===== src/rtl/sipo_piso_pkg.sv =====
// Shared definitions for the serial link endpoints (SIPO receiver / PISO shifter).
// Holds the bit-order encoding both ends agree on and the receiver FSM states.
package sipo_piso_pkg;

    // Bit-order encoding: LSB_FIRST puts the first serial bit in word bit 0.
    localparam int unsigned LSB_FIRST = 32'd0;
    localparam int unsigned MSB_FIRST = 32'd1;

    // Receiver framing state: IDLE means no partial word is held.
    typedef enum logic [0:0] {
        IDLE  = 1'b0,
        SHIFT = 1'b1
    } state_e;

endpackage


===== src/rtl/sipo_hold_reg.sv =====
// Output holding register for the SIPO receiver: presents completed words on a
// valid/ready interface and flags words lost because the register was full.
module sipo_hold_reg
    import sipo_piso_pkg::*;
#(
    parameter int unsigned WIDTH = 32'd8
) (
    input  logic             clk,
    input  logic             rst,
    input  logic [WIDTH-1:0] word,
    input  logic             word_done,
    input  logic             dout_ready,
    input  logic             clr_overrun,
    output logic [WIDTH-1:0] dout,
    output logic             dout_valid,
    output logic             overrun
);

    logic accept_s;
    logic drop_s;

    // Decide whether a completing word is loaded or dropped; a transfer on the
    // same edge frees the register, so the new word is still accepted.
    always_comb begin
        accept_s = 1'b0;
        drop_s   = 1'b0;
        if (word_done) begin
            if (!dout_valid || dout_ready) begin
                accept_s = 1'b1;
            end else begin
                drop_s = 1'b1;
            end
        end else begin
            accept_s = 1'b0;
            drop_s   = 1'b0;
        end
    end

    // Holding register, valid flag and sticky overrun (set dominates clear).
    always_ff @(posedge clk or posedge rst) begin
        if (rst) begin
            dout       <= {WIDTH{1'b0}};
            dout_valid <= 1'b0;
            overrun    <= 1'b0;
        end else begin
            if (accept_s) begin
                dout       <= word;
                dout_valid <= 1'b1;
            end else if (dout_valid && dout_ready) begin
                dout_valid <= 1'b0;
            end else begin
                dout_valid <= dout_valid;
            end

            if (drop_s) begin
                overrun <= 1'b1;
            end else if (clr_overrun) begin
                overrun <= 1'b0;
            end else begin
                overrun <= overrun;
            end
        end
    end

endmodule


===== src/rtl/sipo_rx.sv =====
// Serial-in, parallel-out receiver. Samples ser on every clk edge where
// shift_en is high, assembles WIDTH-bit words in the configured bit order and
// hands them to a valid/ready holding register. sync realigns the framing.
module sipo_rx
    import sipo_piso_pkg::*;
#(
    parameter int unsigned WIDTH     = 32'd8,
    parameter int unsigned MSB_FIRST = LSB_FIRST
) (
    input  logic             clk,
    input  logic             rst,
    input  logic             ser,
    input  logic             shift_en,
    input  logic             sync,
    output logic [WIDTH-1:0] dout,
    output logic             dout_valid,
    input  logic             dout_ready,
    output logic             busy,
    output logic             overrun,
    input  logic             clr_overrun
);

    localparam int unsigned     CW        = $clog2(WIDTH);
    localparam logic [CW-1:0]   LAST_CNT  = CW'(WIDTH - 32'd1);
    localparam logic [CW-1:0]   ONE_CNT   = CW'(32'd1);
    localparam bit              MSB_ORDER = (MSB_FIRST != LSB_FIRST);

    state_e           state_r;
    logic [WIDTH-1:0] shreg_r;
    logic [CW-1:0]    bit_cnt_r;

    logic [WIDTH-1:0] shifted_s;
    logic [WIDTH-1:0] fresh_s;
    logic [WIDTH-1:0] shreg_nxt_s;
    logic [CW-1:0]    cnt_nxt_s;
    logic             word_done_s;

    // Shift the current ser bit in at the end that matches the bit order;
    // fresh_s is the same shift applied to an empty register (sync restart).
    always_comb begin
        if (MSB_ORDER) begin
            shifted_s = {shreg_r[WIDTH-2:0], ser};
            fresh_s   = {{(WIDTH-1){1'b0}}, ser};
        end else begin
            shifted_s = {ser, shreg_r[WIDTH-1:1]};
            fresh_s   = {ser, {(WIDTH-1){1'b0}}};
        end
    end

    // Next shift register / bit counter; sync takes priority over completion
    // so a realigning edge never emits the discarded partial word.
    always_comb begin
        shreg_nxt_s = shreg_r;
        cnt_nxt_s   = bit_cnt_r;
        word_done_s = 1'b0;
        if (sync) begin
            if (shift_en) begin
                shreg_nxt_s = fresh_s;
                cnt_nxt_s   = ONE_CNT;
            end else begin
                shreg_nxt_s = {WIDTH{1'b0}};
                cnt_nxt_s   = {CW{1'b0}};
            end
        end else if (shift_en) begin
            if (bit_cnt_r == LAST_CNT) begin
                word_done_s = 1'b1;
                shreg_nxt_s = {WIDTH{1'b0}};
                cnt_nxt_s   = {CW{1'b0}};
            end else begin
                shreg_nxt_s = shifted_s;
                cnt_nxt_s   = bit_cnt_r + ONE_CNT;
            end
        end else begin
            shreg_nxt_s = shreg_r;
            cnt_nxt_s   = bit_cnt_r;
        end
    end

    // Framing FSM with registered busy; it tracks bit_cnt_r != 0 exactly.
    always_ff @(posedge clk or posedge rst) begin
        if (rst) begin
            state_r   <= IDLE;
            busy      <= 1'b0;
            shreg_r   <= {WIDTH{1'b0}};
            bit_cnt_r <= {CW{1'b0}};
        end else begin
            shreg_r   <= shreg_nxt_s;
            bit_cnt_r <= cnt_nxt_s;
            case (state_r)
                IDLE: begin
                    if (shift_en) begin
                        state_r <= SHIFT;
                        busy    <= 1'b1;
                    end else begin
                        state_r <= IDLE;
                        busy    <= 1'b0;
                    end
                end
                SHIFT: begin
                    if (word_done_s || (sync && !shift_en)) begin
                        state_r <= IDLE;
                        busy    <= 1'b0;
                    end else begin
                        state_r <= SHIFT;
                        busy    <= 1'b1;
                    end
                end
                default: begin
                    state_r <= IDLE;
                    busy    <= 1'b0;
                end
            endcase
        end
    end

    sipo_hold_reg #(
        .WIDTH(WIDTH)
    ) u_hold (
        .clk        (clk),
        .rst        (rst),
        .word       (shifted_s),
        .word_done  (word_done_s),
        .dout_ready (dout_ready),
        .clr_overrun(clr_overrun),
        .dout       (dout),
        .dout_valid (dout_valid),
        .overrun    (overrun)
    );

endmodule

===== config.mk =====
export PLATFORM = ihp-sg13g2
export DESIGN_NAME = sipo_rx
export DESIGN_NICKNAME = d
export VERILOG_FILES = /design/src/rtl/sipo_piso_pkg.sv /design/src/rtl/sipo_hold_reg.sv /design/src/rtl/sipo_rx.sv
export SDC_FILE = /design/constraint.sdc
export NUM_CORES = 1
export LEC_CHECK = 0
export ABC_AREA = 1
export BUFFER_PORTS_ARGS = -buffer_cell sg13g2_buf_2
export CAP_MARGIN = 30
export CORE_MARGIN = 20
export CORE_UTILIZATION = 35
export DETAILED_ROUTE_END_ITERATION = 8
export RECOVER_POWER = 25
export REMOVE_ABC_BUFFERS = 1
export SLEW_MARGIN = 30
export SYNTH_ARGS = -nofsm -noshare
export SYNTH_HDL_FRONTEND = slang
export SYNTH_SLANG_ARGS = --single-unit

===== constraint.sdc =====
create_clock -name clk -period 1.83 [get_ports clk]
set_clock_uncertainty 0.1 [all_clocks]
set_input_delay 0.366 -clock clk [delete_from_list [all_inputs] [get_ports clk]]
set_output_delay 0.366 -clock clk [all_outputs]
set_load 0.01 [all_outputs]

==> results.md, run 1 <==
- Status: complete, no violations
- Via density per instance: 5.95
- Wl on Metal2: 1.51 mm
- Area occupied by multi-input gates: 524 um2
- Via count: 738
- Syn Area/Cell: 17.1 um2
- Fill cells: 289
- H-tree depth: 2
- Post-placement cell area: 1820 um2
- Die X-Extent: 109 um
- Top cells by area, synth: dfrbpq_1 62%, nand2_1 11%, o21ai_1 5.5%, nand4_1 5.2%, inv_1 3.3%
- Sequential-to-total area share from yosys stat: 62.0%
- Endpoint class of the critical path: register
- Peak supply drop: 4540 uV
- Gate power share: 5.2%
- Root buffer cell: buf_2
- Sw frac: 16.1%
- Max cap viols: 0
- Min cycle time layout: 1.32 ns
- First-pass GRT wire length: 5.03 mm
- Drt wl/cell: 23.4 um
- CTS Sinks: 21
- Core Rows: 17
- Crit path largest cell delay: 0.37 ns
- Pins over their fanout limit: 0
- Pin count of the biggest net entering global routing: 9
- Detail Route Metal3 WL: 1.38 mm
- Full die area: 11,900 um2
- Cells after synthesis: 97
- GRT overflow: 0
- CP Class: register to register
- Diode count: 0
- Syn. warnings: 1
- HP Class: register to register
- PortBufs: 17
- Synth top area share: 62.0%
- DR pass1 iterations: 2
- Register Area: 1030 um2
- Largest delay share family, worst path: simple AND/OR/NAND/NOR gates
- Post-Route WL: 2.90 mm
- Clk slew on worst S/H paths: 0.07 ns
- Clock network power share: 18.9%
- Worst skew pair latency: 0.20 ns
- Power Total: 849 uW
- Tap cells: 0
- TritonCTS buffer count: 5
- Cts-stage hold buffer count: 0
- Fmax: 757 MHz
- CP arrival: 1.31 ns
- Dpl hpwl: 2.22 mm
- Endpoints failing setup: 0
- Final period utilization: 72.2%
- Sw Pwr: 137 uW
- Crit-path max FO: 8
- Clock Path Buffers: 2
- Gr usage total: 3.78%
- LEAKAGE: 162 nW
- Crit path buffers/inverters: 0
- Post-Syn Area: 1660 um2
- Slowest cell on crit path: nand3_1
- Starting DRT DRC Count: 35
- # IOs: 18
- Cell area power density: 453 nW/um2
- WL Metal4: 10 um
- Sequential Power Share: 75.9%
- Final std cell area, no fill: 1870 um2
- Rel. slew slack: 86.8%
- Synth unique cells: 16
- Die height: 109 um
- Initial antenna violation count: 0
- Layout Nets: 130
- Fin Setup TNS: 0 ns
- GPL Wtd Cong: 0.530
- CP required: 1.81 ns
- Cell Chain, Critical Path: nand2_2, nor3_1, nand3_1, nand2_1, nand2_1
- Most used cell, CP: nand2_1
- # resized after CTS: 0
- Final Hold Fails: 0
- Drt drc: 0
- Yosys reg bits: 21
- Initial Util: 37.6%
- Antenna Nets Post-Route: 0
- Worst-Margin Slew: 0.332 ns
- Int Power: 712 uW
- Core Region: 4410 um2
- CTS tree: built
- CP Launch Type: register
- Cell taking the most area after synthesis: dfrbpq_1
- Vias in the first global route: 814
- Area Growth Syn to Fin: 12.9%
- Post-CTS Setup Inserts: 0
- Share of layout cells above drive strength 1: 21.0%
- RSZ-0062 raised after global routing: no
- Slew Limit Fails: 0
tightest hold or removal path: stages, from the launching register on:
cell,delay [ns]
dfrbpq_1,0.19
nand2_1,0.04
nand2_1,0.04
sequential cells by signal (all words and copies together) (netlist names):
| register | count |
|---|---|
| u_hold.dout | 8 |
| bit_cnt_r | 3 |
| shreg_r | 7 |
| u_hold.dout_valid | 1 |
| u_hold.overrun | 1 |
| state_r | 1 |
cells in the mapped netlist (all sizes together):
cell type / n
a21oi: 2
a22oi: 1
buf: 4
dfrbpq: 21
inv: 11
nand2: 29
nand2b: 4
nand3: 4
nand4: 8
nor2: 2
nor3: 1
o21ai: 10
layout make-up:
type	instances	share of cell area [%]
Clock buffer	5	2.42
Clock inverter	3	0.871
Sequential cell	21	54.9
Inverter	11	3.29
Multi-Input combinational cell	61	28.0
Timing Repair Buffer	23	10.6
cell usage in the layout, fill, tap and decap left out:
cell / instances
inv_1: 13
a21oi_1: 2
buf_1: 6
nand3_1: 4
nand4_1: 8
o21ai_1: 10
nand2_1: 26
nor2_1: 2
buf_2: 22
nand2b_1: 4
inv_2: 1
a22oi_1: 1
nor3_1: 1
nand2_2: 3
dfrbpq_1: 21
logic make-up after synthesis:
| logic type | count (synthesis) | share of synthesized area (%) |
|---|---|---|
| simple gates | 48 | 24.8 |
| flops | 21 | 62.0 |
| buf+inv | 15 | 6.01 |
| compound gates | 13 | 7.21 |
power by group through the flow:
stage	logic, mW	registers (mW)	clock network [mW]
5_1_grt	0.0502	0.644	0.184
4_1_cts	0.0452	0.644	0.165
3_5_place_dp	0.0450	0.655	0
6_report	0.0443	0.644	0.161
3_3_place_gp	0.0434	0.655	0
2_1_floorplan	0.0218	0.655	0
worst paths after layout:
path                                             from                          to  slack, ns  cells past startpoint
max in group asynchronous                         rst  u_hold.dout[0]$_DFFE_PP0P_       0.92                      3
setup reg to reg             bit_cnt_r[0]$_DFFE_PP0P_  u_hold.dout[5]$_DFFE_PP0P_       0.51                      5
hold reg to reg            u_hold.dout[0]$_DFFE_PP0P_  u_hold.dout[0]$_DFFE_PP0P_       0.20                      2
hold / removal             u_hold.dout[0]$_DFFE_PP0P_  u_hold.dout[0]$_DFFE_PP0P_       0.20                      2
min in group asynchronous                         rst    bit_cnt_r[1]$_DFFE_PP0P_       0.41                      2
setup / recovery             bit_cnt_r[0]$_DFFE_PP0P_  u_hold.dout[5]$_DFFE_PP0P_       0.51                      5
through the flow:
stage	instances	util (%)	worst slack (ns)	hold slack [ns]
global placement	116	41.3	0.583	0.176
global route	124	42.5	0.335	0.222
finish	124	42.5	0.509	0.197
detailed placement	116	41.3	0.524	0.183
floorplan	93	-	0.619	0.177
CTS	124	42.7	0.680	0.202
metal layers:
| layer | share of wire (%) | GRT usage [%] |
|---|---|---|
| Metal2 | 52 | 9.17 |
| Metal3 | 48 | 6.30 |
| Metal4 | 0.35 | 0 |
| Metal5 | 0 | 0 |
Power figures use the tool's default switching activity.
==> run 2: changes to the inputs <==
--- a/config.mk
+++ b/config.mk
@@ -5,7 +5,7 @@
 export SDC_FILE = /design/constraint.sdc
 export NUM_CORES = 1
 export LEC_CHECK = 0
-export ABC_AREA = 1
+export ABC_AREA = 0
 export BUFFER_PORTS_ARGS = -buffer_cell sg13g2_buf_2
 export CAP_MARGIN = 30
 export CORE_MARGIN = 20
==> constraint.sdc (replaced) <==
create_clock -name clk -period 1.2 [get_ports clk]
set_clock_uncertainty 0.1 [all_clocks]
set_input_delay 0.24 -clock clk [delete_from_list [all_inputs] [get_ports clk]]
set_output_delay 0.24 -clock clk [all_outputs]
set_load 0.01 [all_outputs]
==> run 2 against run 1 <==
Compared with the run above:
- via count down 25%
- flip-flop and latch count unchanged
- non-clock buffer count up 2
- register-to-register slack worse by 0.37 ns
- core utilization up 0.55 points
- sequential share of layout area up 0.86 points
- sequential power up 52%
- clock power up 45%
- cell area down 1.5%
- synthesized cell count down 23%
- largest cell class unchanged
==> results.md, run 2 <==
- Tap cells: 0 (unchanged)
- Via density per instance: 5.24 (-12%)
- # resized after CTS: 0 (unchanged)
- Endpoints failing setup: 0 (unchanged)
- Cts-stage hold buffer count: 0 (unchanged)
- Full die area: 11,500 um2 (-3.1%)
- Worst skew pair latency: 0.19 ns (about the same)
- HP Class: input port to register
- Drt wl/cell: 23.2 um (-0.74%)
- DR pass1 iterations: 2 (unchanged)
- GPL Wtd Cong: 0.507 (-4.4%)
- Cell area power density: 687 nW/um2 (+52%)
- Status: complete, no violations
- Slew Limit Fails: 0 (unchanged)
- # IOs: 18 (unchanged)
- Starting DRT DRC Count: 35 (unchanged)
- Top-count cell post-synth: dfrbpq_1
- Synth unique cells: 17 (+1)
- Core Rows: 17 (unchanged)
- Cell taking the most area after synthesis: dfrbpq_1
- Endpoint class of the critical path: register
- CTS Sinks: 21 (unchanged)
- Max reg flops: 8 (unchanged)
- Post-Syn Area: 1580 um2 (-4.9%)
- Initial antenna violation count: 0 (unchanged)
- Vias in the first global route: 613 (-25%)
- Post-Route WL: 2.46 mm (-15%)
- Clock Path Buffers: 2 (unchanged)
- Diode count: 0 (unchanged)
- Yosys reg bits: 21 (unchanged)
- Post-synth top cells: 21 x dfrbpq_1, 9 x nand2_1, 8 x mux2_1, 8 x o21ai_1, 7 x inv_1
- Share of layout cells above drive strength 1: 23.6% (+2.6 points)
- Synth top area share: 65.2% (+3.2 points)
- Sequential-to-total area share from yosys stat: 65.2% (+3.2 points)
- Syn Area/Cell: 21.0 um2 (+23%)
- Die X-Extent: 107 um (-1.6%)
- RSZ-0062 raised after global routing: no
- CP arrival: 1.03 ns (-0.28 ns)
- CTS tree: built
- Area Growth Syn to Fin: 16.9%
- Min cycle time layout: 1.06 ns (-0.263 ns)
- Antenna Nets Post-Route: 0 (unchanged)
- Cells after synthesis: 75 (-23%)
- Top cells by area, synth: dfrbpq_1 65%, mux2_1 9.2%, o21ai_1 4.6%, nand2_1 4.1%, inv_1 2.4%
- Die height: 107 um (-1.6%)
- Most frequent cells in the layout: 22 x buf_2, 21 x dfrbpq_1, 10 x inv_1, 9 x nand2_1
- Root buffer cell: buf_2
- Fmax: 945 MHz (+25%)
- Max cap viols: 0 (unchanged)
- Clk slew on worst S/H paths: 0.06 ns (about the same)
- Syn. warnings: 1 (unchanged)
- CP required: 1.18 ns (-0.63 ns)
- Fin Setup TNS: 0 ns (unchanged)
- Pins over their fanout limit: 0 (unchanged)
- Ys flop type: dfrbpq_1
- Leading registers by flop count: u_hold.dout x8, shreg_r x7, bit_cnt_r x3
- Fill cells: 261 (-9.7%)
- Gr usage total: 3.43% (-0.35 points)
- TritonCTS buffer count: 5 (unchanged)
- Pin count of the biggest net entering global routing: 9 (unchanged)
- Rel. slew slack: 90.8% (+4.0 points)
- Drt drc: 0 (unchanged)
- Initial Util: 36.8% (-0.82 points)
- Final Hold Fails: 0 (unchanged)
- Most common cell after layout, fill and taps aside: buf_2
- LEAKAGE: 160 nW (-1.3%)
- Crit-path max FO: 8 (unchanged)
- Final period utilization: 88.2% (+16 points)
- CP Class: register to register
- Core Region: 4290 um2 (-2.8%)
- PortBufs: 17 (unchanged)
- Peak supply drop: 2330 uV (-49%)
- GRT overflow: 0 (unchanged)
- Final core occ: 43.0% (+0.55 points)
- Layout Nets: 112 (-14%)
- Via count: 555 (-25%)
- First-pass GRT wire length: 3.95 mm (-21%)
- H-tree depth: 2 (unchanged)
- Reg with most FFs: u_hold.dout
- Post-CTS Setup Inserts: 0 (unchanged)
- CP Launch Type: register
- Dpl hpwl: 1.89 mm (-15%)
- Worst-Margin Slew: 0.231 ns (-0.101 ns)
-- run 2: logic make-up (layout without fill, tap and decap cells) --
kind of cell           after synthesis  count (layout)  synth area share, %
multiplexers                         9               9                 10.5
XOR/XNOR                             3               3                 2.76
buffers and inverters                9              40                 3.33
flip-flops                          21              21                 65.2
AND/OR/NAND/NOR                     25              25                 13.7
AO/OA/AOI/OAI                        8               8                 4.60
-- run 2: layout make-up --
| type | instances | area [um2] | area share [%] |
|---|---|---|---|
| clock inverters | 3 | 16.3 | 0.885 |
| multi-input cells | 45 | 497 | 26.9 |
| repair buffers | 25 | 220 | 11.9 |
| flip-flops and latches | 21 | 1030 | 55.8 |
| clock buffers | 5 | 45.4 | 2.46 |
| inverters | 7 | 38.1 | 2.06 |
-- run 2: critical path, cell delays in order, from the launching register on --
cell,delay (ns)
dfrbpq_1,0.24
nand4_1,0.18
nor3_2,0.10
buf_4,0.15
mux2_1,0.17
-- run 2: metrics by stage --
stage | power, mW | setup slack, ns | hold slack, ns | instance area (um2) | cells
global placement | 1.06 | 0.108 | 0.174 | 1820 | 98
floorplan | 1.02 | 0.0493 | 0.163 | 1560 | 73
global route | 1.31 | 0.0730 | 0.122 | 1850 | 106
CTS | 1.29 | 0.137 | 0.130 | 1880 | 106
detailed placement | 1.06 | 0.0698 | 0.179 | 1820 | 98
finish | 1.27 | 0.142 | 0.137 | 1850 | 106
-- run 2: routing by layer --
| layer | routed length, um | global-route usage, % |
|---|---|---|
| Metal2 | 1370 | 8.36 |
| Metal3 | 1070 | 5.68 |
| Metal4 | 21 | 0 |
| Metal5 | 0 | 0 |
-- run 2: path summary, 6_finish.rpt --
check                      cells after the start                      from                         end  slack [ns]
min reg2reg                                    2    shreg_r[1]$_DFFE_PP0P_      shreg_r[1]$_DFFE_PP0P_        0.20
min                                            3               clr_overrun  u_hold.overrun$_DFFE_PP0P_        0.14
max reg2reg                                    4  bit_cnt_r[0]$_DFFE_PP0P_  u_hold.dout[0]$_DFFE_PP0P_        0.14
max in group asynchronous                      3                       rst      shreg_r[1]$_DFFE_PP0P_        0.40
max                                            4  bit_cnt_r[0]$_DFFE_PP0P_  u_hold.dout[0]$_DFFE_PP0P_        0.14
min in group asynchronous                      2                       rst    bit_cnt_r[2]$_DFFE_PP0P_        0.30
-- run 2: power by group --
group / internal [mW] / switching (mW)
clock network: 0.0906 / 0.143
logic: 0.0269 / 0.0304
registers: 0.964 / 0.0128
==> run 3: changes to the inputs <==
==> constraint.sdc (replaced) <==
create_clock -name clk -period 1 [get_ports clk]
set_clock_uncertainty 0.1 [all_clocks]
set_input_delay 0.2 -clock clk [delete_from_list [all_inputs] [get_ports clk]]
set_output_delay 0.2 -clock clk [all_outputs]
set_load 0.01 [all_outputs]
==> run 3 against run 2 <==
Compared with the run above:
- setup slack got worse by 0.10 ns
- clock-buffer cell count unchanged
- flip-flop and latch count unchanged
- critical path depth unchanged
- routed wire length increased by 0.65%
- cell area increased by 3.2%
- non-clock buffer count increased by 5
- power increased by 21%
- die area unchanged
- register-to-register slack got worse by 0.10 ns
- sequential power increased by 20%
- first-iteration DRC count increased by 60%
- largest power group unchanged
==> results.md, run 3 (same netlist as run 2, synthesis figures left out) <==
- Layout Nets: 117 (+4.5%)
- Endpoint class of the critical path: register
- RSZ-0062 raised after global routing: yes
- Crit-path max FO: 8 (unchanged)
- Min cycle time layout: 0.962 ns (-0.0957 ns)
- Final Hold Fails: 0 (unchanged)
- Dpl hpwl: 1.96 mm (+3.9%)
- Drt wl/cell: 22.3 um (-3.9%)
- GPL Wtd Cong: 0.512 (+1.0%)
- GRT overflow: 0 (unchanged)
- Initial antenna violation count: 0 (unchanged)
- Int Power: 1.31 mW (+21%)
- Gr usage total: 3.56% (+0.13 points)
- Pin count of the biggest net entering global routing: 9 (unchanged)
- Core Rows: 17 (unchanged)
- Fin Setup TNS: 0 ns (unchanged)
- CTS tree: built
- Largest delay share family, worst path: simple AND/OR/NAND/NOR gates
- Sequential Power Share: 76.2% (-0.8 points)
- Most common cell after layout, fill and taps aside: buf_2
- Endpoints failing setup: 0 (unchanged)
- Final std cell area, no fill: 1910 um2 (+3.2%)
- CP required: 0.97 ns (-0.21 ns)
- Peak supply drop: 2990 uV (+28%)
- Via count: 602 (+8.5%)
- Crit path largest cell delay: 0.20 ns (-0.04 ns)
- Clock network power share: 18.4% (about the same)
- Slowest cell on crit path: dfrbpq_2
- CP arrival: 0.94 ns (-0.09 ns)
- Worst-Margin Slew: 0.208 ns (-0.0228 ns)
- Tap cells: 0 (unchanged)
- Status: complete, no violations
- Starting DRT DRC Count: 56 (+60%)
- Root buffer cell: buf_2
- Area Growth Syn to Fin: 20.7%
- Sw Pwr: 227 uW (+22%)
- Leading registers by flop count: u_hold.dout x8, shreg_r x7, bit_cnt_r x3
- H-tree depth: 2 (unchanged)
- DR pass1 iterations: 4 (+2)
- Post-CTS Setup Inserts: 0 (unchanged)
- Drt drc: 0 (unchanged)
- Worst skew pair latency: 0.19 ns (about the same)
- Reg with most FFs: u_hold.dout
- Fmax: 1040 MHz (+9.9%)
- Power Total: 1.53 mW (+21%)
- Diode count: 0 (unchanged)
- Antenna Nets Post-Route: 0 (unchanged)
- HP Class: input port to register
- Clock Path Buffers: 2 (unchanged)
- Cell Chain, Critical Path: nand4_1, nor3_2, buf_8, mux2_1
- Pins over their fanout limit: 0 (unchanged)
- Crit path buffers/inverters: 1 (unchanged)
- Post-Route WL: 2.48 mm (+0.65%)
- First-pass GRT wire length: 4.18 mm (+5.9%)
- Cell area power density: 806 nW/um2 (+17%)
- TritonCTS buffer count: 5 (unchanged)
- Die X-Extent: 107 um (unchanged)
- Rel. slew slack: 91.7% (+0.91 points)
- CTS Sinks: 21 (unchanged)
- Post-placement cell area: 1840 um2 (+1.2%)
- Vias in the first global route: 655 (+6.9%)
- Cts-stage hold buffer count: 0 (unchanged)
- Die height: 107 um (unchanged)
- CP Launch Type: register
- Gate power share: 5.4% (+0.9 points)
- Via density per instance: 5.42 (+3.6%)
- LEAKAGE: 156 nW (-2.3%)
- # IOs: 18 (unchanged)
- CP Class: register to register
- PortBufs: 17 (unchanged)
- Core Region: 4290 um2 (unchanged)
- Final period utilization: 96.2% (+8.1 points)
- Most frequent cells in the layout: 24 x buf_2, 19 x dfrbpq_1, 10 x inv_1, 9 x nand2_1, 9 x buf_1
- Clk slew on worst S/H paths: 0.06 ns (about the same)
- Share of layout cells above drive strength 1: 27.0% (+3.4 points)
- Initial Util: 36.8% (unchanged)
- Max reg flops: 8 (unchanged)
- Max cap viols: 0 (unchanged)
- Full die area: 11,500 um2 (unchanged)
- Slew Limit Fails: 0 (unchanged)
- Sw frac: 14.8% (+0.083 points)
[run 3: worst paths after layout]
kind                                     startpoint                         end  slack, ns  depth (start not counted)
min                                             ser      shreg_r[7]$_DFFE_PP0P_        0.1                          3
min reg2reg                  shreg_r[1]$_DFFE_PP0P_      shreg_r[1]$_DFFE_PP0P_       0.20                          2
max                        bit_cnt_r[0]$_DFFE_PP0P_  u_hold.dout[6]$_DFFE_PP0P_       0.04                          4
max reg2reg                bit_cnt_r[0]$_DFFE_PP0P_  u_hold.dout[6]$_DFFE_PP0P_       0.04                          4
max in group asynchronous                       rst  u_hold.dout[1]$_DFFE_PP0P_       0.36                          3
min in group asynchronous                       rst  u_hold.dout[7]$_DFFE_PP0P_       0.15                          2
[run 3: power by group through the flow]
stage	clock network (mW)	registers, mW	logic [mW]
final	0.282	1.17	0.0833
after CTS	0.293	1.17	0.0848
after detailed placement	0	1.19	0.0841
after global placement	0	1.19	0.0824
after global routing	0.323	1.17	0.0930
after floorplan	0	1.19	0.0372
[run 3: area by class of cell]
type / instances / area (um2)
clock buffer: 5 / 45.4
fill: 264 / 2380
inverter: 7 / 38.1
timing repair buffer: 30 / 276
sequential: 21 / 1030
clock inverter: 3 / 16.3
multi-input combinational: 45 / 497
[run 3: worst reg2reg max path, stage delays in order, from the launching register on]
cell	delay, ns
dfrbpq_2	0.20
nand4_1	0.15
nor3_2	0.12
buf_8	0.12
mux2_1	0.16
[run 3: repair_timing]
action,CTS,global route
resized for setup,0,2
hold endpoints to repair,0,0
setup endpoints to repair,0,7
[run 3: layer usage]
metal / GRT usage [%] / share of wire, % / vias to the layer above / routed length (um)
Metal2: 8.88 / 54 / 269 / 1330
Metal1: - / - / 331 / -
Metal5: 0 / 0 / - / 0
Metal3: 5.75 / 46 / 2 / 1140
Metal4: 0 / 0.20 / 0 / 5
[run 3: metrics by stage]
stage	hold slack, ns	setup WS (ns)	utilization, %	std cells
after floorplan	0.156	-0.122	-	73
after CTS	0.0909	0.0228	44.4	111
after global routing	0.0795	-0.0109	44.4	111
after global placement	0.177	-0.0141	42.9	103
final	0.0989	0.0379	44.4	111
after detailed placement	0.184	-0.0353	42.9	103
